### src/rtl/uart_tx_frame_cfg.sv
// rtl/uart_tx_frame_cfg.sv - configurable UART transmitter with one-entry holding register
// Optional parity state and generator: define UART_TX_PARITY_EN.
module uart_tx_frame_cfg #(
    parameter int MaxDataBits = 9
) (
    input  logic                   clk,
    input  logic                   syncReset,
    input  logic                   en,
    input  logic [MaxDataBits-1:0] data,
    input  logic                   valid,
    output logic                   ready,
    input  logic [3:0]             dataBits,
    input  logic [1:0]             parityMode,
    input  logic                   stopBits,
    output logic                   out,
    output logic                   busy,
    output logic                   done
);
    typedef enum logic [2:0] {
        S_IDLE, S_START, S_DATA, S_PARITY, S_STOP1, S_STOP2
    } state_e;

    localparam logic [3:0] MaxBits = 4'(MaxDataBits);

    state_e                 state_q, state_d;
    logic                   hold_full_q, hold_full_d;
    logic [MaxDataBits-1:0] hold_data_q, hold_data_d;
    logic [3:0]             hold_bits_q, hold_bits_d;
    logic                   hold_stop2_q, hold_stop2_d;
    logic [MaxDataBits-1:0] shift_q, shift_d;
    logic [3:0]             cnt_q, cnt_d;
    logic [3:0]             cur_bits_q, cur_bits_d;
    logic                   cur_stop2_q, cur_stop2_d;
    logic                   out_q, out_d;
    logic                   load, frame_end, accept;
    logic [3:0]             bits_clamped;
    logic [MaxDataBits-1:0] bits_mask;
`ifdef UART_TX_PARITY_EN
    logic hold_par_en_q, hold_par_en_d, hold_par_odd_q, hold_par_odd_d;
    logic cur_par_en_q, cur_par_en_d, par_bit_q, par_bit_d;
`else
    logic unused_parity;
    assign unused_parity = ^parityMode;
`endif

    assign accept = valid && !hold_full_q;

    // Payload bits beyond the clamped width are zeroed so parity can use a plain reduction.
    always_comb begin
        if (dataBits < 4'd5)
            bits_clamped = 4'd5;
        else if (dataBits > MaxBits)
            bits_clamped = MaxBits;
        else
            bits_clamped = dataBits;
        for (int i = 0; i < MaxDataBits; i++)
            bits_mask[i] = (4'(i) < bits_clamped);
    end

    always_ff @(posedge clk) begin
        if (syncReset) begin
            state_q      <= S_IDLE;
            hold_full_q  <= 1'b0;
            hold_data_q  <= '0;
            hold_bits_q  <= 4'd5;
            hold_stop2_q <= 1'b0;
            shift_q      <= '0;
            cnt_q        <= 4'd0;
            cur_bits_q   <= 4'd5;
            cur_stop2_q  <= 1'b0;
            out_q        <= 1'b1;
`ifdef UART_TX_PARITY_EN
            hold_par_en_q  <= 1'b0;
            hold_par_odd_q <= 1'b0;
            cur_par_en_q   <= 1'b0;
            par_bit_q      <= 1'b0;
`endif
        end else begin
            state_q      <= state_d;
            hold_full_q  <= hold_full_d;
            hold_data_q  <= hold_data_d;
            hold_bits_q  <= hold_bits_d;
            hold_stop2_q <= hold_stop2_d;
            shift_q      <= shift_d;
            cnt_q        <= cnt_d;
            cur_bits_q   <= cur_bits_d;
            cur_stop2_q  <= cur_stop2_d;
            out_q        <= out_d;
`ifdef UART_TX_PARITY_EN
            hold_par_en_q  <= hold_par_en_d;
            hold_par_odd_q <= hold_par_odd_d;
            cur_par_en_q   <= cur_par_en_d;
            par_bit_q      <= par_bit_d;
`endif
        end
    end

    always_comb begin
        state_d   = state_q;
        load      = 1'b0;
        frame_end = 1'b0;
        if (en) begin
            case (state_q)
                S_IDLE:  state_d = S_IDLE;
                S_START: state_d = S_DATA;
                S_DATA: begin
                    if (cnt_q == 4'd0) begin
`ifdef UART_TX_PARITY_EN
                        state_d = cur_par_en_q ? S_PARITY : S_STOP1;
`else
                        state_d = S_STOP1;
`endif
                    end
                end
`ifdef UART_TX_PARITY_EN
                S_PARITY: state_d = S_STOP1;
`endif
                S_STOP1: begin
                    if (cur_stop2_q)
                        state_d = S_STOP2;
                    else
                        frame_end = 1'b1;
                end
                S_STOP2: frame_end = 1'b1;
                default: state_d = S_IDLE;
            endcase
            // A waiting payload starts its START bit on the very tick that ends the previous frame.
            if ((state_q == S_IDLE) || frame_end) begin
                if (hold_full_q) begin
                    state_d = S_START;
                    load    = 1'b1;
                end else begin
                    state_d = S_IDLE;
                end
            end
        end
    end

    always_comb begin
        hold_full_d  = hold_full_q;
        hold_data_d  = hold_data_q;
        hold_bits_d  = hold_bits_q;
        hold_stop2_d = hold_stop2_q;
        shift_d      = shift_q;
        cnt_d        = cnt_q;
        cur_bits_d   = cur_bits_q;
        cur_stop2_d  = cur_stop2_q;
`ifdef UART_TX_PARITY_EN
        hold_par_en_d  = hold_par_en_q;
        hold_par_odd_d = hold_par_odd_q;
        cur_par_en_d   = cur_par_en_q;
        par_bit_d      = par_bit_q;
`endif
        if (accept) begin
            hold_full_d  = 1'b1;
            hold_data_d  = data & bits_mask;
            hold_bits_d  = bits_clamped;
            hold_stop2_d = stopBits;
`ifdef UART_TX_PARITY_EN
            hold_par_en_d  = (parityMode == 2'b01) || (parityMode == 2'b10);
            hold_par_odd_d = (parityMode == 2'b10);
`endif
        end
        if (load) begin
            hold_full_d = 1'b0;
            shift_d     = hold_data_q;
            cur_bits_d  = hold_bits_q;
            cur_stop2_d = hold_stop2_q;
`ifdef UART_TX_PARITY_EN
            cur_par_en_d = hold_par_en_q;
            par_bit_d    = (^hold_data_q) ^ hold_par_odd_q;
`endif
        end else if (en && (state_q == S_START)) begin
            cnt_d = cur_bits_q - 4'd1;
        end else if (en && (state_q == S_DATA)) begin
            shift_d = shift_q >> 1;
            if (cnt_q != 4'd0)
                cnt_d = cnt_q - 4'd1;
        end
    end

    always_comb begin
        out_d = 1'b1;
        case (state_d)
            S_START:  out_d = 1'b0;
            S_DATA:   out_d = shift_d[0];
`ifdef UART_TX_PARITY_EN
            S_PARITY: out_d = par_bit_d;
`endif
            default:  out_d = 1'b1;
        endcase
    end

    assign out   = out_q;
    assign ready = !hold_full_q;
    assign busy  = (state_q != S_IDLE) || hold_full_q;
    assign done  = frame_end;
endmodule
### config.mk
export PLATFORM = ihp-sg13g2
export DESIGN_NAME = uart_tx_frame_cfg
export DESIGN_NICKNAME = d
export VERILOG_FILES = /design/src/rtl/uart_tx_frame_cfg.sv
export SDC_FILE = /design/constraint.sdc
export NUM_CORES = 1
export LEC_CHECK = 0
export BUFFER_PORTS_ARGS = -buffer_cell sg13g2_buf_4
export CAP_MARGIN = 40
export CORE_ASPECT_RATIO = 0.7
export CORE_MARGIN = 30
export CORE_UTILIZATION = 40
export CTS_BUF_LIST = sg13g2_buf_8 sg13g2_buf_16
export CTS_CLUSTER_DIAMETER = 150
export DETAILED_ROUTE_END_ITERATION = 10
export PLACE_DENSITY = 0.59
export SLEW_MARGIN = 20
export SYNTH_ARGS = -nofsm -noshare
export SYNTH_HDL_FRONTEND = slang
export SYNTH_SLANG_ARGS = --single-unit
### constraint.sdc
create_clock -name clk -period 2.2 [get_ports clk]
set_clock_uncertainty 0.1 [all_clocks]
set_input_delay 0.44 -clock clk [delete_from_list [all_inputs] [get_ports clk]]
set_output_delay 0.44 -clock clk [all_outputs]
set_load 0.02 [all_outputs]
### ihp-sg13g2_excerpts/config.mk
# From ihp-sg13g2/config.mk (excerpt)
# The design's config.mk overrides what is set with ?=.
export DONT_USE_CELLS += \
sg13g2_lgcp_1 \
sg13g2_sighold \
sg13g2_slgcp_1 \
sg13g2_dfrbp_2
export IO_PLACER_V ?= Metal2
export IO_PLACER_H ?= Metal3
export MIN_ROUTING_LAYER    ?= Metal2
export MAX_ROUTING_LAYER    ?= Metal5
### ihp-sg13g2_excerpts/tech.lef
# From ihp-sg13g2/lef/sg13g2_tech.lef (excerpt)
LAYER Metal1
  TYPE ROUTING ;
  DIRECTION HORIZONTAL ;
  PITCH 0.42 ;
  WIDTH 0.16 ;
END Metal1
LAYER Metal2
  TYPE ROUTING ;
  DIRECTION VERTICAL ;
  PITCH 0.48 ;
  WIDTH 0.20 ;
END Metal2
LAYER Metal3
  TYPE ROUTING ;
  DIRECTION HORIZONTAL ;
  PITCH 0.42 ;
  WIDTH 0.20 ;
END Metal3
LAYER Metal4
  TYPE ROUTING ;
  DIRECTION VERTICAL ;
  PITCH 0.48 ;
  WIDTH 0.20 ;
END Metal4
LAYER Metal5
  TYPE ROUTING ;
  DIRECTION HORIZONTAL ;
  PITCH 0.42 ;
  WIDTH 0.20 ;
END Metal5
# From ihp-sg13g2/lef/sg13g2_stdcell.lef (excerpt)
SITE CoreSite
  CLASS CORE ;
  SIZE 0.48 BY 3.78 ;
END CoreSite
### ihp-sg13g2_excerpts/setRC.tcl
# From ihp-sg13g2/setRC.tcl (excerpt)
# kohm/um and pF/um, for estimates until the routed wires are extracted.
set_layer_rc -layer Metal2 -resistance 2.53519E-03 -capacitance 1.69121E-04
set_layer_rc -layer Metal3 -resistance 1.54329E-03 -capacitance 1.82832E-04
set_layer_rc -layer Metal4 -resistance 6.31424E-04 -capacitance 1.66454E-04
set_layer_rc -layer Metal5 -resistance 6.84051E-04 -capacitance 8.57431E-05
set_wire_rc -signal -resistance 2.07259E-03 -capacitance 1.73072E-04
set_wire_rc -clock -resistance 2.48603E-03 -capacitance 1.44812E-04
### ihp-sg13g2_excerpts/cells.lib
/* An excerpt, not the whole library; the values are those that the flow read. Cells: for some kinds
   of gate, the type with the most instances after synthesis of the first run. Some cells of the
   worst setup path after synthesis of the first run are included. Delay tables are given for some
   arcs of that path. Other cells, attributes and tables are omitted. */
/* ihp-sg13g2/lib/sg13g2_stdcell_typ_1p20V_25C.lib */
library (sg13g2_stdcell_typ_1p20V_25C) {
  delay_model : table_lookup;
  capacitive_load_unit (1,pf);
  leakage_power_unit : "1pW";
  time_unit : "1ns";
  voltage_unit : "1V";
  nom_temperature : 25;
  nom_voltage : 1.2;
  operating_conditions (sg13g2_stdcell_typ_1p20V_25C) {
    process : 1;
    temperature : 25;
    voltage : 1.2;
  }
  lu_table_template (TIMING_DELAY_7x7ds1) {
    variable_1 : input_net_transition;
    variable_2 : total_output_net_capacitance;
  }
  cell (sg13g2_a21oi_1) {
    area : 9.072;
    cell_leakage_power : 114.477;
    pin (Y) {
      direction : "output";
      function : "!((A1*A2)+B1)";
      max_capacitance : 0.3;
    }
    pin (A1) {
      direction : "input";
      capacitance : 0.00301392;
    }
    pin (A2) {
      direction : "input";
      capacitance : 0.00304949;
    }
    pin (B1) {
      direction : "input";
      capacitance : 0.00287829;
    }
  }
  cell (sg13g2_a21oi_2) {
    area : 14.5152;
    pin (Y) {
      direction : "output";
      function : "!((A1*A2)+B1)";
      max_capacitance : 0.6;
      timing () {
        related_pin : "A2";
        timing_sense : negative_unate;
        timing_type : combinational;
        cell_fall (TIMING_DELAY_7x7ds1) {
          index_1 ("0.0186, 0.0966, 0.174, 0.3294, 0.6408, 1.263, 2.5074");
          index_2 ("0.001, 0.0468, 0.078, 0.1296, 0.216, 0.36, 0.6");
          values ( \
            "0.0407251, 0.137925, 0.202065, 0.307787, 0.48467, 0.778815, 1.269", \
            "0.0687005, 0.175312, 0.239961, 0.345859, 0.522582, 0.817359, 1.30722", \
            "0.0866366, 0.20758, 0.274904, 0.381935, 0.558917, 0.853367, 1.34405", \
            "0.11129, 0.26087, 0.336004, 0.449969, 0.630277, 0.925324, 1.41572", \
            "0.144108, 0.344108, 0.436008, 0.566609, 0.763178, 1.06845, 1.56157", \
            "0.187736, 0.467709, 0.587161, 0.751876, 0.984449, 1.32542, 1.84446", \
            "0.247789, 0.635837, 0.80511, 1.02643, 1.32488, 1.7403, 2.3329" \
          );
        }
      }
    }
    pin (A1) {
      direction : "input";
      capacitance : 0.00581304;
    }
    pin (A2) {
      direction : "input";
      capacitance : 0.00608028;
    }
    pin (B1) {
      direction : "input";
      capacitance : 0.00564011;
    }
  }
  cell (sg13g2_dfrbpq_1) {
    area : 48.9888;
    cell_leakage_power : 510.516;
    pin (Q) {
      direction : "output";
      function : "IQ";
      max_capacitance : 0.3;
    }
    pin (CLK) {
      direction : "input";
      capacitance : 0.00276968;
    }
    pin (D) {
      direction : "input";
      capacitance : 0.00141962;
    }
    pin (RESET_B) {
      direction : "input";
      capacitance : 0.00508666;
    }
    ff (IQ,IQN) {
      clear : "RESET_B'";
      clocked_on : "CLK";
      next_state : "D";
    }
  }
  cell (sg13g2_nand2_1) {
    area : 7.2576;
    cell_leakage_power : 81.2456;
    pin (Y) {
      direction : "output";
      function : "!(A*B)";
      max_capacitance : 0.3;
    }
    pin (A) {
      direction : "input";
      capacitance : 0.00288593;
    }
    pin (B) {
      direction : "input";
      capacitance : 0.00297812;
    }
  }
  cell (sg13g2_o21ai_1) {
    area : 9.072;
    cell_leakage_power : 126.64;
    pin (Y) {
      direction : "output";
      function : "!((A1+A2)*B1)";
      max_capacitance : 0.3;
      timing () {
        related_pin : "A1";
        timing_sense : negative_unate;
        timing_type : combinational;
        cell_fall (TIMING_DELAY_7x7ds1) {
          index_1 ("0.0186, 0.0966, 0.174, 0.3294, 0.6408, 1.263, 2.5074");
          index_2 ("0.001, 0.0234, 0.039, 0.0648, 0.108, 0.18, 0.3");
          values ( \
            "0.0463427, 0.141384, 0.206096, 0.312835, 0.491527, 0.788969, 1.28459", \
            "0.0732122, 0.176555, 0.241735, 0.348663, 0.527427, 0.824863, 1.32033", \
            "0.089886, 0.206298, 0.274053, 0.382101, 0.560917, 0.858647, 1.35448", \
            "0.11147, 0.254549, 0.329951, 0.444608, 0.626838, 0.925009, 1.42063", \
            "0.137592, 0.328458, 0.419869, 0.550991, 0.749079, 1.05726, 1.55546", \
            "0.166737, 0.433131, 0.552685, 0.716619, 0.949946, 1.29328, 1.81636", \
            "0.199399, 0.565233, 0.732938, 0.954609, 1.25187, 1.66783, 2.264" \
          );
        }
      }
    }
    pin (A1) {
      direction : "input";
      capacitance : 0.00337155;
    }
    pin (A2) {
      direction : "input";
      capacitance : 0.0033406;
    }
    pin (B1) {
      direction : "input";
      capacitance : 0.00320963;
    }
  }
}
=== Yosys cells after proc, flatten, opt, wreduce, memory -nomap -nowiden ===
Cells that the tools add are included.

* Bits in registers: 37
* Input bits: 20
* Output and inout bits: 4
* Word-level logic and storage cells: 71

* Add/subtract/negate cells: 2
* Order comparisons: 11
* Equal/unequal tests: 7
* Mux-type cells: 22
* Bitwise logic cells: 2
* Reduce and logical (&&, ||, !) cells: 16

{| class="wikitable"
|+ Operators with widths
! cell !! count
|-
| 9-bit two-way mux || 3
|-
| 4-bit two-way mux || 5
|-
| 3-bit by 4-bit less-than comparator with 1-bit output (first input constant) || 4
|-
| 3-bit two-way mux || 4
|-
| 3-bit one-hot mux with 4 select lines || 1
|-
| 9-bit bitwise AND || 1
|-
| 1-bit by 4-bit less-than comparator with 1-bit output (first input constant) || 2
|-
| 2-bit by 4-bit less-than comparator with 1-bit output (first input constant) || 2
|-
| 4-bit by 1-bit subtractor with 4-bit output (second input constant) || 2
|-
| 1-bit two-way mux || 7
|-
| 3-bit by 1-bit equality test with 1-bit output (second input constant) || 2
|-
| 3-bit by 2-bit equality test with 1-bit output (second input constant) || 2
|-
| 3-bit equality test (second input constant) || 2
|-
| 2-bit nonzero test || 3
|-
| 4-bit > comparator (second input constant) || 1
|-
| 4-bit zero test || 1
|-
| 4-bit by 3-bit less-than comparator with 1-bit output (second input constant) || 1
|-
| 4-bit less-than comparator (first input constant) || 1
|-
| 1-bit one-hot mux with 2 select lines || 2
|-
| 4-bit nonzero test || 1
|-
| 1-bit logical AND || 3
|-
| 3-bit zero test || 1
|-
| 3-bit AND reduction || 1
|-
| 3-bit nonzero test || 1
|-
| other kinds (6) || 7
|}

=== Longest topological paths before layout ===
Gate-level depths: netlist of the first run.

* Depth in word-level cells: 8
* Gate-level depth with buffers: 6
* Gate-level depth less buffers: 5

=== Worst setup path after synthesis of the first run ===
OpenSTA, ideal clock, no wires.

* Path type: input -> register
* From: in en
* To: reg out_q, in the netlist out
* Library setup time: 0.125 ns
* Data arrival time: 1.076 ns
* Path slack: 0.899 ns
* Stages on the path: 6
* Cells stage by stage: nor2b_2 and4_1 buf_8 a21oi_2 a221oi_1 o21ai_1

* Cells in the longest elaborated chain, start to end: 5

{| class="wikitable"
|+ RTL lines
! item !! line !! text
|-
| start, declared || 8 || <nowiki>input logic en,</nowiki>
|-
| 1-bit logical AND || 175 || <nowiki>end else if (en && (state_q == S_DATA)) begin</nowiki>
|-
| 9-bit two-way mux || 175 ||
|-
| 9-bit two-way mux || 173 || <nowiki>end else if (en && (state_q == S_START)) begin</nowiki>
|-
| 9-bit two-way mux || 164 || <nowiki>if (load) begin</nowiki>
|-
| 1-bit one-hot mux with 2 select lines (*) || 184 || <nowiki>case (state_d)</nowiki>
|-
| end signal, assigned || 88 || <nowiki>out_q <= out_d;</nowiki>
|-
| end, declared || 34 || <nowiki>logic out_q, out_d;</nowiki>
|}

Mark *: on every way between the ends. The rest lies on a longest branch, timed or not. The select of a mux whose other input is x is not followed.
A chain may end at the register's enable or synchronous reset.

=== Worst setup path in the final report of the first run ===
* From: in en
* To: reg shift_q[7]

* Cells in the longest elaborated chain, start to end: 3

{| class="wikitable"
|+ RTL lines
! item !! line !! text
|-
| 1-bit two-way mux (tied with other cells) || 102 || <nowiki>if (en) begin</nowiki>
|-
| 2-bit != test (no source line) or 2-bit nonzero test (tied branches) || -- ||
|-
| 2-bit AND reduction (no source line) || -- ||
|-
| end signal, assigned || 84 || <nowiki>shift_q <= shift_d;</nowiki>
|-
| end, declared || 30 || <nowiki>logic [MaxDataBits-1:0] shift_q, shift_d;</nowiki>
|}

Several ways; a longest one is shown, not always the timed one.

=== Cells and area after synthesis of the first run, for the excerpt's cell types ===
{| class="wikitable"
|+ Cells by type
! cell !! count !! area (µm²)
|-
| dfrbpq_1 || 37 || 1812.6
|-
| nand2_1 || 37 || 268.5
|-
| a21oi_1 || 30 || 272.2
|-
| o21ai_1 || 10 || 90.7
|-
| a21oi_2 || 2 || 29.0
|-
| types not in the excerpt (29) || 86 || 879.6
|-
| all cells || 202 || 3352.7
|}

=== Worst setup path after synthesis of the first run, arc by arc ===
OpenSTA, ideal clock, no wires.

* Path type: input -> register
* Input arrival: 0.4400 ns

{| class="wikitable"
|+ Arcs
! cell !! timing arc !! edges !! input slew (ns) !! load capacitance (pF) !! cell delay (ns)
|-
| nor2b_2 || B_N->Y || rise->rise || 0.0000 || 0.0082 || 0.0908
|-
| and4_1 || B->X || rise->rise || 0.0615 || 0.0087 || 0.1725
|-
| buf_8 || A->X || rise->rise || 0.0611 || 0.0311 || 0.0884
|-
| a21oi_2 || A2->Y || rise->fall || 0.0308 || 0.0054 || 0.0546
|-
| a221oi_1 || A2->Y || fall->rise || 0.0451 || 0.0035 || 0.1509
|-
| o21ai_1 || A1->Y || rise->fall || 0.1140 || 0.0014 || 0.0790
|}

* Data arrival time: 1.0762 ns
* Required time: 1.9752 ns
* Path slack: 0.8990 ns

==> impl_metrics.prom, run 1 <==
# TYPE chip_impl_metric gauge
chip_impl_info{name="tritoncts",value="done"} 1
chip_impl_metric{name="die_area",unit="mm²"} 0.02314
chip_impl_metric{name="initialDrtViolationCount",unit=""} 51
chip_impl_metric{name="cts_resized",unit=""} 0
chip_impl_metric{name="clock_path_buffers",unit=""} 2
chip_impl_metric{name="buffer_ports.inserted",unit=""} 21
chip_impl_metric{name="fmax",unit="GHz"} 0.6853
chip_impl_metric{name="leakage",unit="nW"} 269.2
chip_impl_metric{name="wire_length_per_cell",unit="µm"} 21.03
chip_impl_metric{name="power.share.switching",unit="%"} 16.26
chip_impl_metric{name="ys.warnings.count",unit=""} 1
chip_impl_metric{name="hpwlAfterDp",unit="µm"} 4560
chip_impl_info{name="outcome",value="finished, final reports clean"} 1
chip_impl_metric{name="min_period_over_period",unit="%"} 66.33
chip_impl_metric{name="maxCapViolCount",unit=""} 0
chip_impl_metric{name="wl_metal3",unit="µm"} 2737
chip_impl_metric{name="global_route_wire_length_before_repair",unit="µm"} 9424
chip_impl_metric{name="whs",unit="ns"} 0.1967
chip_impl_info{name="synth_top_area_cells",value="sg13g2_dfrbpq_1, sg13g2_a21oi_1, sg13g2_nand2_1, sg13g2_a22oi_1, sg13g2_o21ai_1"} 1
chip_impl_metric{name="place.detailed.instances",unit=""} 262
chip_impl_metric{name="powerDensity",unit="mW/mm²"} 367.5
chip_impl_metric{name="die_w",unit="µm"} 169.4
chip_impl_metric{name="switching_power",unit="W"} 0.0002477
chip_impl_info{name="cts_root_buffer",value="sg13g2_buf_8"} 1
chip_impl_metric{name="vias_per_cell",unit=""} 5.332
chip_impl_metric{name="final_layout_size_suffix_gt1_share",unit="%"} 13.50
chip_impl_metric{name="numCtsBuffers",unit=""} 9
chip_impl_metric{name="final_replace_weighted_congestion",unit=""} 0.4841
chip_impl_metric{name="drt-metal2-wl",unit="µm"} 3010
chip_impl_metric{name="power.clock.fraction",unit="%"} 32.0
chip_impl_info{name="crit_path_start_kind",value="input port"} 1
chip_impl_metric{name="synthCells",unit=""} 202
chip_impl_metric{name="area_growth_from_synthesis_to_layout",unit="%"} 23.59
chip_impl_metric{name="core-area",unit="mm²"} 0.008237
chip_impl_metric{name="tapcell.inserted",unit=""} 0
chip_impl_metric{name="clock_sink_count",unit=""} 37
chip_impl_info{name="most-common-layout-cells",value="sg13g2_nand2_1, sg13g2_dfrbpq_1, sg13g2_tiehi"} 1
chip_impl_metric{name="worst-slew-pin-transition",unit="ns"} 0.2783
chip_impl_metric{name="drv_slew",unit=""} 0
chip_impl_metric{name="via_count_of_the_first_global_routing_pass",unit=""} 1609
chip_impl_metric{name="cts.repair_timing.setup_buffer_count",unit=""} 0
chip_impl_metric{name="share_of_yosys_cell_area_claimed_by_the_top_area_cell_type",unit="%"} 54.06
chip_impl_metric{name="yosys_register_bits",unit=""} 37
chip_impl_metric{name="antenna_left",unit=""} 0
chip_impl_metric{name="io_pins",unit=""} 24
chip_impl_metric{name="route.metal4.wl",unit="µm"} 15
chip_impl_metric{name="final-hold-violation-count",unit=""} 0
chip_impl_metric{name="syn-cell-area",unit="mm²"} 0.003353
chip_impl_metric{name="synth-seq-area-share",unit="%"} 54.06
chip_impl_info{name="crit_type",value="in2reg"} 1
chip_impl_info{name="rsz0062_at_grt",value="false"} 1
chip_impl_info{name="hold_class",value="reg2reg"} 1
chip_impl_metric{name="pwr-share-seq",unit="%"} 61.6
chip_impl_metric{name="grt_antenna_before_repair",unit=""} 0
chip_impl_metric{name="largest_net_degree_at_the_start_of_global_routing",unit=""} 9
chip_impl_metric{name="dr_total_vias",unit=""} 1461
chip_impl_metric{name="global_route.usage.total",unit="%"} 3.736
chip_impl_metric{name="dr.pass1.iters",unit=""} 4
chip_impl_metric{name="htree_levels",unit=""} 3
chip_impl_metric{name="design_power_total",unit="W"} 0.001523
chip_impl_metric{name="drc_violation_count_after_routing",unit=""} 0
chip_impl_metric{name="worst_ep_required_time",unit="ns"} 2.15
chip_impl_metric{name="syn_avg_cell_area",unit="µm²"} 16.60
chip_impl_metric{name="floorplan.die.height",unit="µm"} 136.6
chip_impl_metric{name="initial_core_util",unit="%"} 40.70
chip_impl_info{name="post-synth-top-area-cell",value="sg13g2_dfrbpq_1"} 1
chip_impl_metric{name="wirelength",unit="µm"} 5763
chip_impl_metric{name="arrival",unit="ns"} 1.41
chip_impl_metric{name="vdd_ir_drop_max",unit="mV"} 4.785
chip_impl_metric{name="pwr-share-comb",unit="%"} 6.5
chip_impl_metric{name="postCtsHoldBufs",unit=""} 0
chip_impl_metric{name="drv_fanout",unit=""} 0
chip_impl_metric{name="setup_slack",unit="ns"} 0.7408
chip_impl_info{name="worst_setup_path_end_kind",value="flop"} 1
chip_impl_metric{name="nNetsFinal",unit=""} 293
chip_impl_metric{name="rows",unit=""} 20
chip_impl_metric{name="crit_fanout",unit=""} 7
chip_impl_metric{name="cell_internal_pwr",unit="W"} 0.001275
chip_impl_metric{name="cts.reportedPaths.clkPinSlew",unit="ns"} 0.03
chip_impl_metric{name="final-instance-count-excl-fill",unit=""} 274
chip_impl_metric{name="fin_tns_setup",unit="ns"} 0
chip_impl_metric{name="final-setup-viol-count",unit=""} 0
chip_impl_metric{name="gr-total-overflow",unit=""} 0
chip_impl_metric{name="clock_latency",unit="ns"} 0.17
chip_impl_metric{name="period_needed",unit="ns"} 1.459
chip_impl_metric{name="place_ws",unit="ns"} 0.5454
chip_impl_metric{name="number_of_distinct_library_cells_after_synthesis",unit=""} 34
chip_impl_metric{name="worst_slew_margin_rel",unit="%"} 88.90
chip_impl_metric{name="fill_cell_total_of_the_finished_layout",unit=""} 504
chip_impl_metric{name="antenna_cells",unit=""} 0
==> kinds of logic after synthesis <==
group	count (synthesis)	synth area share (%)
AOI/OAI and AO/OA	53	15.41
xor gates and xnor gates	2	0.8659
buffers and inverters	13	3.355
DFF	37	54.06
muxes	3	1.624
other	1	0.2165
and+or+nand+nor	93	24.46
==> sequential cells by signal, summed over array words and instances, names as in the netlist <==
| register | count |
|---|---|
| hold_stop2_q | 1 |
| out | 1 |
| cur_bits_q | 4 |
| state_q | 3 |
| hold_full_q | 1 |
| hold_bits_q | 4 |
| hold_data_q | 9 |
| shift_q | 9 |
| cnt_q | 4 |
| cur_stop2_q | 1 |
==> cell type report <==
cell class                      count  area [µm²]  share of cell area, %
Clock buffer                        9       212.3                  5.123
Clock inverter                      3       16.33                 0.3940
Inverter                            4       21.77                 0.5254
Multi-Input combinational cell    151        1421                  34.28
Sequential cell                    37        1813                  43.74
Tie cell                           37       268.5                  6.480
Timing Repair Buffer               33       391.9                  9.457
==> worst max-delay path: stages <==
cell	delay (ns)
sg13g2_buf_4	0.08
sg13g2_nor2b_2	0.12
sg13g2_and4_1	0.19
sg13g2_buf_1	0.18
sg13g2_buf_1	0.17
sg13g2_nor2_2	0.10
sg13g2_nand2_1	0.06
sg13g2_a21oi_1	0.06
==> power by group through the flow <==
stage / Sequential [W] / Clock (W) / Combinational, W
3_3_place_gp: 0.000945 / 0 / 0.0000988
4_1_cts: 0.000938 / 0.000498 / 0.0000988
6_report: 0.000937 / 0.000487 / 0.0000983
5_1_grt: 0.000939 / 0.000523 / 0.000111
3_5_place_dp: 0.000945 / 0 / 0.0000985
2_1_floorplan: 0.000943 / 0 / 0.0000610
==> routing by layer <==
metal / global-route usage [%] / up-vias / part of all wire, %
Metal5: 0 / - / 0
Metal4: 0 / 0 / 0.26
Metal1: - / 838 / -
Metal3: 6.428 / 4 / 47
Metal2: 8.784 / 619 / 52
==> Yosys cell counts, drive strengths merged <==
library cell / n
or3: 2
nor3: 3
or2: 5
and4: 1
a21oi: 32
and2: 4
nand3: 7
o21ai: 10
or4: 1
inv: 4
a21o: 1
a221oi: 1
xor2: 2
a22oi: 9
nor2b: 5
dfrbpq: 37
buf: 9
nor4: 3
tiehi: 1
nand4: 2
nand2b: 8
nand2: 37
mux2: 3
nor2: 12
and3: 1
nand3b: 2
==> path summary, 6_finish.rpt <==
path	from	endpoint	slack [ns]	depth (start not counted)
hold reg to reg	hold_data_q[5]	hold_data_q[5]	0.20	2
setup reg to reg	state_q[2]	shift_q[7]	0.83	7
setup / recovery	en	shift_q[7]	0.74	8
hold / removal	hold_data_q[5]	hold_data_q[5]	0.20	2
==> stage by stage <==
step / cell area (µm²) / util (%)
after floorplan: 3614 / -
after global placement: 3915 / 47.53
after detailed placement: 3915 / 47.53
after CTS: 4144 / 50.31
after global routing: 4144 / 50.31
final: 4144 / 50.31
No activity file was read; power rests on OpenSTA's default activity.
==> run 2, diff against run 1 <==
PLACE_DENSITY = 0.61   (was 0.59)
clock period = 1.3 ns   (was 2.2 ns; I/O delays follow)
==> run 2 against run 1 <==
Critical path depth fell by 5. Design area rose by 2.9%. Register-to-register slack got worse by 0.72 ns. Count of clock-buffer cells in the layout did not move. Worst hold slack got worse by 0.041 ns. Sequential power rose by 70%. Global-route usage rose by 0.11 points. First-iteration DRC count fell by 12%. Total power rose by 70%. Critical endpoint is now busy. Largest cell class unchanged.
==> impl_metrics.prom, run 2 (synthesized netlist as in run 1, its figures left out) <==
# TYPE chip_impl_metric gauge
chip_impl_metric{name="worst_slew_margin_rel",unit="%"} 87.90
chip_impl_metric{name="dr.pass1.iters",unit=""} 4
chip_impl_metric{name="fmax",unit="GHz"} 0.8376
chip_impl_metric{name="floorplan.die.height",unit="µm"} 136.6
chip_impl_metric{name="drc_violation_count_after_routing",unit=""} 0
chip_impl_metric{name="cts_resized",unit=""} 0
chip_impl_metric{name="tapcell.inserted",unit=""} 0
chip_impl_info{name="timing.critical_path.slowest_stage_cell",value="sg13g2_dfrbpq_1"} 1
chip_impl_metric{name="vias_per_cell",unit=""} 5.296
chip_impl_metric{name="pwr-share-seq",unit="%"} 61.4
chip_impl_metric{name="rows",unit=""} 20
chip_impl_metric{name="fin_tns_setup",unit="ns"} 0
chip_impl_metric{name="area_growth_from_synthesis_to_layout",unit="%"} 27.22
chip_impl_metric{name="drv_slew",unit=""} 0
chip_impl_metric{name="powerDensity",unit="mW/mm²"} 606.1
chip_impl_info{name="crit_type",value="reg2out"} 1
chip_impl_info{name="hold_class",value="in2reg"} 1
chip_impl_metric{name="antenna_left",unit=""} 0
chip_impl_metric{name="period_needed",unit="ns"} 1.194
chip_impl_metric{name="largest_net_degree_at_the_start_of_global_routing",unit=""} 9
chip_impl_info{name="top_delay_family_on_crit_path",value="simple AND/OR/NAND/NOR gates"} 1
chip_impl_info{name="rsz0062_at_grt",value="false"} 1
chip_impl_metric{name="core-area",unit="mm²"} 0.008237
chip_impl_info{name="path_cells",value="or2_1 > or3_1 > buf_4"} 1
chip_impl_metric{name="clock_sink_count",unit=""} 37
chip_impl_metric{name="wire_length_per_cell",unit="µm"} 20.82
chip_impl_metric{name="cell_internal_pwr",unit="W"} 0.002171
chip_impl_metric{name="clock_latency",unit="ns"} 0.17
chip_impl_info{name="outcome",value="finished, final reports clean"} 1
chip_impl_metric{name="cts.repair_timing.setup_buffer_count",unit=""} 0
chip_impl_metric{name="vdd_ir_drop_max",unit="mV"} 3.660
chip_impl_metric{name="initial_core_util",unit="%"} 40.70
chip_impl_metric{name="setup_slack",unit="ns"} 0.1060
chip_impl_metric{name="final-setup-viol-count",unit=""} 0
chip_impl_metric{name="crit_fanout",unit=""} 8
chip_impl_metric{name="io_pins",unit=""} 24
chip_impl_metric{name="final_replace_weighted_congestion",unit=""} 0.4842
chip_impl_metric{name="nNetsFinal",unit=""} 303
chip_impl_metric{name="leakage",unit="nW"} 268.6
chip_impl_metric{name="global_route.usage.total",unit="%"} 3.848
chip_impl_info{name="tritoncts",value="done"} 1
chip_impl_metric{name="power.share.switching",unit="%"} 16.02
chip_impl_metric{name="worst-slew-pin-transition",unit="ns"} 0.3033
chip_impl_metric{name="antenna_cells",unit=""} 0
chip_impl_metric{name="cp_slowest_stage_delay",unit="ns"} 0.21
chip_impl_info{name="worst_setup_path_end_kind",value="primary output"} 1
chip_impl_metric{name="arrival",unit="ns"} 0.83
chip_impl_metric{name="grt_antenna_before_repair",unit=""} 0
chip_impl_metric{name="buffer_ports.inserted",unit=""} 21
chip_impl_metric{name="final-hold-violation-count",unit=""} 0
chip_impl_metric{name="die_w",unit="µm"} 169.4
chip_impl_metric{name="initialDrtViolationCount",unit=""} 45
chip_impl_metric{name="final_util",unit="%"} 51.78
chip_impl_info{name="crit_path_start_kind",value="flop"} 1
chip_impl_metric{name="switching_power",unit="W"} 0.0004142
chip_impl_metric{name="numCtsBuffers",unit=""} 9
chip_impl_metric{name="postCtsHoldBufs",unit=""} 0
chip_impl_metric{name="wirelength",unit="µm"} 5914
chip_impl_metric{name="gr-total-overflow",unit=""} 0
chip_impl_metric{name="min_period_over_period",unit="%"} 91.84
chip_impl_metric{name="pwr-share-comb",unit="%"} 7.1
chip_impl_metric{name="hpwlAfterDp",unit="µm"} 4734
chip_impl_metric{name="clock_path_buffers",unit=""} 2
chip_impl_metric{name="htree_levels",unit=""} 3
chip_impl_metric{name="die_area",unit="mm²"} 0.02314
chip_impl_info{name="cts_root_buffer",value="sg13g2_buf_8"} 1
chip_impl_info{name="most-common-layout-cells",value="sg13g2_nand2_1, sg13g2_dfrbpq_1, sg13g2_tiehi"} 1
chip_impl_metric{name="drv_fanout",unit=""} 0
chip_impl_metric{name="fill_cell_total_of_the_finished_layout",unit=""} 485
chip_impl_metric{name="dr_total_vias",unit=""} 1504
chip_impl_metric{name="worst-path-buf-inv",unit=""} 1
chip_impl_metric{name="place_ws",unit="ns"} 0.04951
chip_impl_metric{name="via_count_of_the_first_global_routing_pass",unit=""} 1648
chip_impl_metric{name="maxCapViolCount",unit=""} 0
chip_impl_metric{name="power.clock.fraction",unit="%"} 31.5
chip_impl_metric{name="global_route_wire_length_before_repair",unit="µm"} 9957
chip_impl_metric{name="cts.reportedPaths.clkPinSlew",unit="ns"} 0.03
chip_impl_info{name="reg.largest.list",value="hold_data_q x9, shift_q x9"} 1
chip_impl_metric{name="final_layout_size_suffix_gt1_share",unit="%"} 14.79
chip_impl_metric{name="worst_ep_required_time",unit="ns"} 0.94
-- run 2: final cells by class --
class                   instances  area, µm²  share of cell area, %
flip-flops and latches         37       1813                  42.49
tie cells                      37      268.5                  6.295
repair buffers                 43      513.5                  12.04
clock inverters                 3      16.33                 0.3828
clock buffers                   9      212.3                  4.977
multi-input cells             151       1421                  33.31
inverters                       4      21.77                 0.5104
-- run 2: final timing paths --
check                                endpoint  cells after the start  slack [ns]    startpoint
worst max register to register       cnt_q[1]                      5        0.11    state_q[1]
worst min-delay path            cur_bits_q[3]                      2        0.16     syncReset
worst max-delay path                     busy                      3        0.11    state_q[2]
worst min register to register    cur_stop2_q                      2        0.19  hold_stop2_q
-- run 2: worst reg2reg max path: stages (launching register included) --
cell and delay [ns]:
sg13g2_dfrbpq_1 0.24, sg13g2_nand2_1 0.19, sg13g2_or2_1 0.17, sg13g2_or4_1 0.19, sg13g2_a21o_1 0.12, sg13g2_a21oi_2 0.06
-- run 2: routing by layer --
metal   track usage, %  routed length, µm  share of wire (%)
Metal2           8.985               2973                 50
Metal4               0                 65                1.1
Metal5               0                  0                  0
Metal3           6.669               2875                 49
-- run 2: stage by stage --
stage	std cells	power (W)	cell area [µm²]	hold WS (ns)
2_1_floorplan	238	0.001698	3614	0.1731
3_3_place_gp	272	0.001781	4037	0.1878
3_5_place_dp	272	0.001783	4037	0.1866
4_1_cts	284	0.002607	4266	0.1511
5_1_grt	284	0.002674	4266	0.1473
6_report	284	0.002585	4266	0.1557
-- run 2: power groups by stage --
stage / combinational (W) / clock [W] / sequential, W
floorplan: 0.000103 / 0 / 0.00160
global route: 0.000206 / 0.000878 / 0.00159
finish: 0.000184 / 0.000814 / 0.00159
global placement: 0.000181 / 0 / 0.00160
CTS: 0.000183 / 0.000836 / 0.00159
detailed placement: 0.000182 / 0 / 0.00160
==> run 3, diff against run 2 <==
PLACE_DENSITY = 0.68   (was 0.61)
==> run 3 against run 2 <==
Die area unchanged. Total power is essentially flat. Global-route usage fell by 0.16 points. Via count is 1.4% higher. Wire length decreased by 3.2%. Non-clock buffer count decreased by 4. Core utilization is 0.24 points lower. Maximum frequency fell by 1.0%. Clock power about the same. Critical path depth is the same. First-iteration DRC count increased by 6.7%.
==> impl_metrics.prom, run 3 (synthesized netlist as in run 1, its figures left out) <==
# TYPE chip_impl_metric gauge
chip_impl_metric{name="floorplan.die.height",unit="µm"} 136.6
chip_impl_metric{name="vdd_ir_drop_max",unit="mV"} 5.592
chip_impl_metric{name="die_area",unit="mm²"} 0.02314
chip_impl_metric{name="numCtsBuffers",unit=""} 9
chip_impl_metric{name="die_w",unit="µm"} 169.4
chip_impl_metric{name="initialDrtViolationCount",unit=""} 48
chip_impl_metric{name="drv_slew",unit=""} 0
chip_impl_metric{name="core-area",unit="mm²"} 0.008237
chip_impl_info{name="cts_root_buffer",value="sg13g2_buf_8"} 1
chip_impl_info{name="outcome",value="finished, final reports clean"} 1
chip_impl_info{name="crit-reg2reg-capture",value="cur_bits_q[0]"} 1
chip_impl_metric{name="wirelength",unit="µm"} 5726
chip_impl_info{name="worstHoldStart",value="data[2]"} 1
chip_impl_info{name="crit_type",value="reg2out"} 1
chip_impl_metric{name="buffer_ports.inserted",unit=""} 21
chip_impl_metric{name="cts_resized",unit=""} 0
chip_impl_metric{name="cts.repair_timing.setup_buffer_count",unit=""} 0
chip_impl_metric{name="leakage",unit="nW"} 267.0
chip_impl_metric{name="worst_slew_margin_rel",unit="%"} 89.85
chip_impl_metric{name="hpwlAfterDp",unit="µm"} 4490
chip_impl_metric{name="drv_fanout",unit=""} 0
chip_impl_metric{name="global_route_wire_length_before_repair",unit="µm"} 9532
chip_impl_info{name="crit_path_start_kind",value="flop"} 1
chip_impl_metric{name="wire_length_per_cell",unit="µm"} 20.45
chip_impl_metric{name="final-setup-viol-count",unit=""} 0
chip_impl_info{name="min_to",value="hold_data_q[2]"} 1
chip_impl_metric{name="io_pins",unit=""} 24
chip_impl_metric{name="crit_fanout",unit=""} 8
chip_impl_metric{name="min_path_cells",unit=""} 3
chip_impl_metric{name="final-hold-violation-count",unit=""} 0
chip_impl_info{name="reg.largest.list",value="hold_data_q x9, shift_q x9"} 1
chip_impl_metric{name="worst_ep_required_time",unit="ns"} 0.94
chip_impl_info{name="most-common-layout-cells",value="sg13g2_nand2_1, sg13g2_dfrbpq_1, sg13g2_tiehi"} 1
chip_impl_info{name="hold_class",value="in2reg"} 1
chip_impl_metric{name="grt_antenna_before_repair",unit=""} 0
chip_impl_metric{name="drc_violation_count_after_routing",unit=""} 0
chip_impl_metric{name="fmax",unit="GHz"} 0.8290
chip_impl_metric{name="clock_path_buffers",unit=""} 2
chip_impl_metric{name="cp_slowest_stage_delay",unit="ns"} 0.22
chip_impl_metric{name="gr-total-overflow",unit=""} 0
chip_impl_metric{name="worst-slew-pin-transition",unit="ns"} 0.2544
chip_impl_metric{name="initial_core_util",unit="%"} 40.70
chip_impl_info{name="timing.critical_path.slowest_stage_cell",value="sg13g2_dfrbpq_1"} 1
chip_impl_metric{name="powerDensity",unit="mW/mm²"} 608.5
chip_impl_metric{name="min_period_over_period",unit="%"} 92.79
chip_impl_metric{name="rows",unit=""} 20
chip_impl_info{name="rsz0062_at_grt",value="false"} 1
chip_impl_metric{name="htree_levels",unit=""} 3
chip_impl_info{name="path_cells",value="or2_1 > or3_1 > buf_4"} 1
chip_impl_metric{name="clock_latency",unit="ns"} 0.17
chip_impl_metric{name="tapcell.inserted",unit=""} 0
chip_impl_metric{name="dr_total_vias",unit=""} 1525
chip_impl_metric{name="worstRegToRegCells",unit=""} 5
chip_impl_metric{name="largest_net_degree_at_the_start_of_global_routing",unit=""} 9
chip_impl_metric{name="setup.reg_to_reg.worst_slack",unit="ns"} 0.10
chip_impl_metric{name="via_count_of_the_first_global_routing_pass",unit=""} 1647
chip_impl_metric{name="antenna_cells",unit=""} 0
chip_impl_metric{name="nNetsFinal",unit=""} 299
chip_impl_metric{name="vias_per_cell",unit=""} 5.446
chip_impl_metric{name="period_needed",unit="ns"} 1.206
chip_impl_metric{name="arrival",unit="ns"} 0.85
chip_impl_info{name="tritoncts",value="done"} 1
chip_impl_metric{name="final_replace_weighted_congestion",unit=""} 0.4845
chip_impl_metric{name="maxCapViolCount",unit=""} 0
chip_impl_metric{name="dr.pass1.iters",unit=""} 4
chip_impl_metric{name="final_layout_size_suffix_gt1_share",unit="%"} 15.00
chip_impl_metric{name="cts.reportedPaths.clkPinSlew",unit="ns"} 0.03
chip_impl_metric{name="clock_sink_count",unit=""} 37
chip_impl_metric{name="whs",unit="ns"} 0.1620
chip_impl_metric{name="fin_tns_setup",unit="ns"} 0
chip_impl_info{name="critical_path.reg2reg.startpoint",value="state_q[2]"} 1
chip_impl_metric{name="area_growth_from_synthesis_to_layout",unit="%"} 26.62
chip_impl_metric{name="global_route.usage.total",unit="%"} 3.688
chip_impl_info{name="worst_setup_path_end_kind",value="primary output"} 1
chip_impl_metric{name="antenna_left",unit=""} 0
chip_impl_metric{name="postCtsHoldBufs",unit=""} 0
run 3: cell types whose count changed in the layout (fill, tap and decap cells not counted), sizes merged:
cell,before,now
buf,52,48
run 3: cell type report:
cell class | instances | area (µm²)
Sequential cell | 37 | 1813
Clock inverter | 3 | 16.33
Tie cell | 37 | 268.5
Fill cell | 498 | 3992
Timing Repair Buffer | 39 | 493.5
Inverter | 4 | 21.77
Clock buffer | 9 | 212.3
Multi-Input combinational cell | 151 | 1421
run 3: where the power goes:
group          switching [W]  internal (W)
sequential         0.0000156       0.00157
combinational      0.0000966     0.0000852
clock               0.000301      0.000514
total               0.000413       0.00217
run 3: worst max-delay path by stage:
stage | depth (start not counted) | end | startpoint
4_1_cts | 3 | busy | state_q[0]
3_3_place_gp | 6 | cur_bits_q[0] | en
2_1_floorplan | 6 | out | en
6_report | 3 | busy | state_q[0]
3_5_place_dp | 6 | cur_bits_q[0] | en
5_1_grt | 5 | out | state_q[1]
run 3: worst max-delay path, delay by kind of cell (launching register included):
kind / cells / cell delay [ns]
simple gates: 2 / 0.37
flops: 1 / 0.22
buf+inv: 1 / 0.09
run 3: stage by stage:
stage / cells / instance area (µm²) / total power [W] / utilization (%) / setup WS, ns
floorplan: 238 / 3614 / 0.001698 / - / 0.1790
global placement: 268 / 4017 / 0.001779 / 48.77 / 0.03270
detailed placement: 268 / 4017 / 0.001780 / 48.77 / 0.02846
CTS: 280 / 4246 / 0.002605 / 51.54 / 0.08668
global route: 280 / 4246 / 0.002658 / 51.54 / 0.02411
finish: 280 / 4246 / 0.002583 / 51.54 / 0.09379
run 3: layer usage:
metal / wire, µm / vias to the layer above / track usage (%) / share of wire (%)
Metal5: 31 / - / 0 / 0.54
Metal4: 58 / 6 / 0 / 1.0
Metal3: 2523 / 26 / 5.813 / 44
Metal2: 3112 / 645 / 9.387 / 54
Metal1: - / 848 / - / -
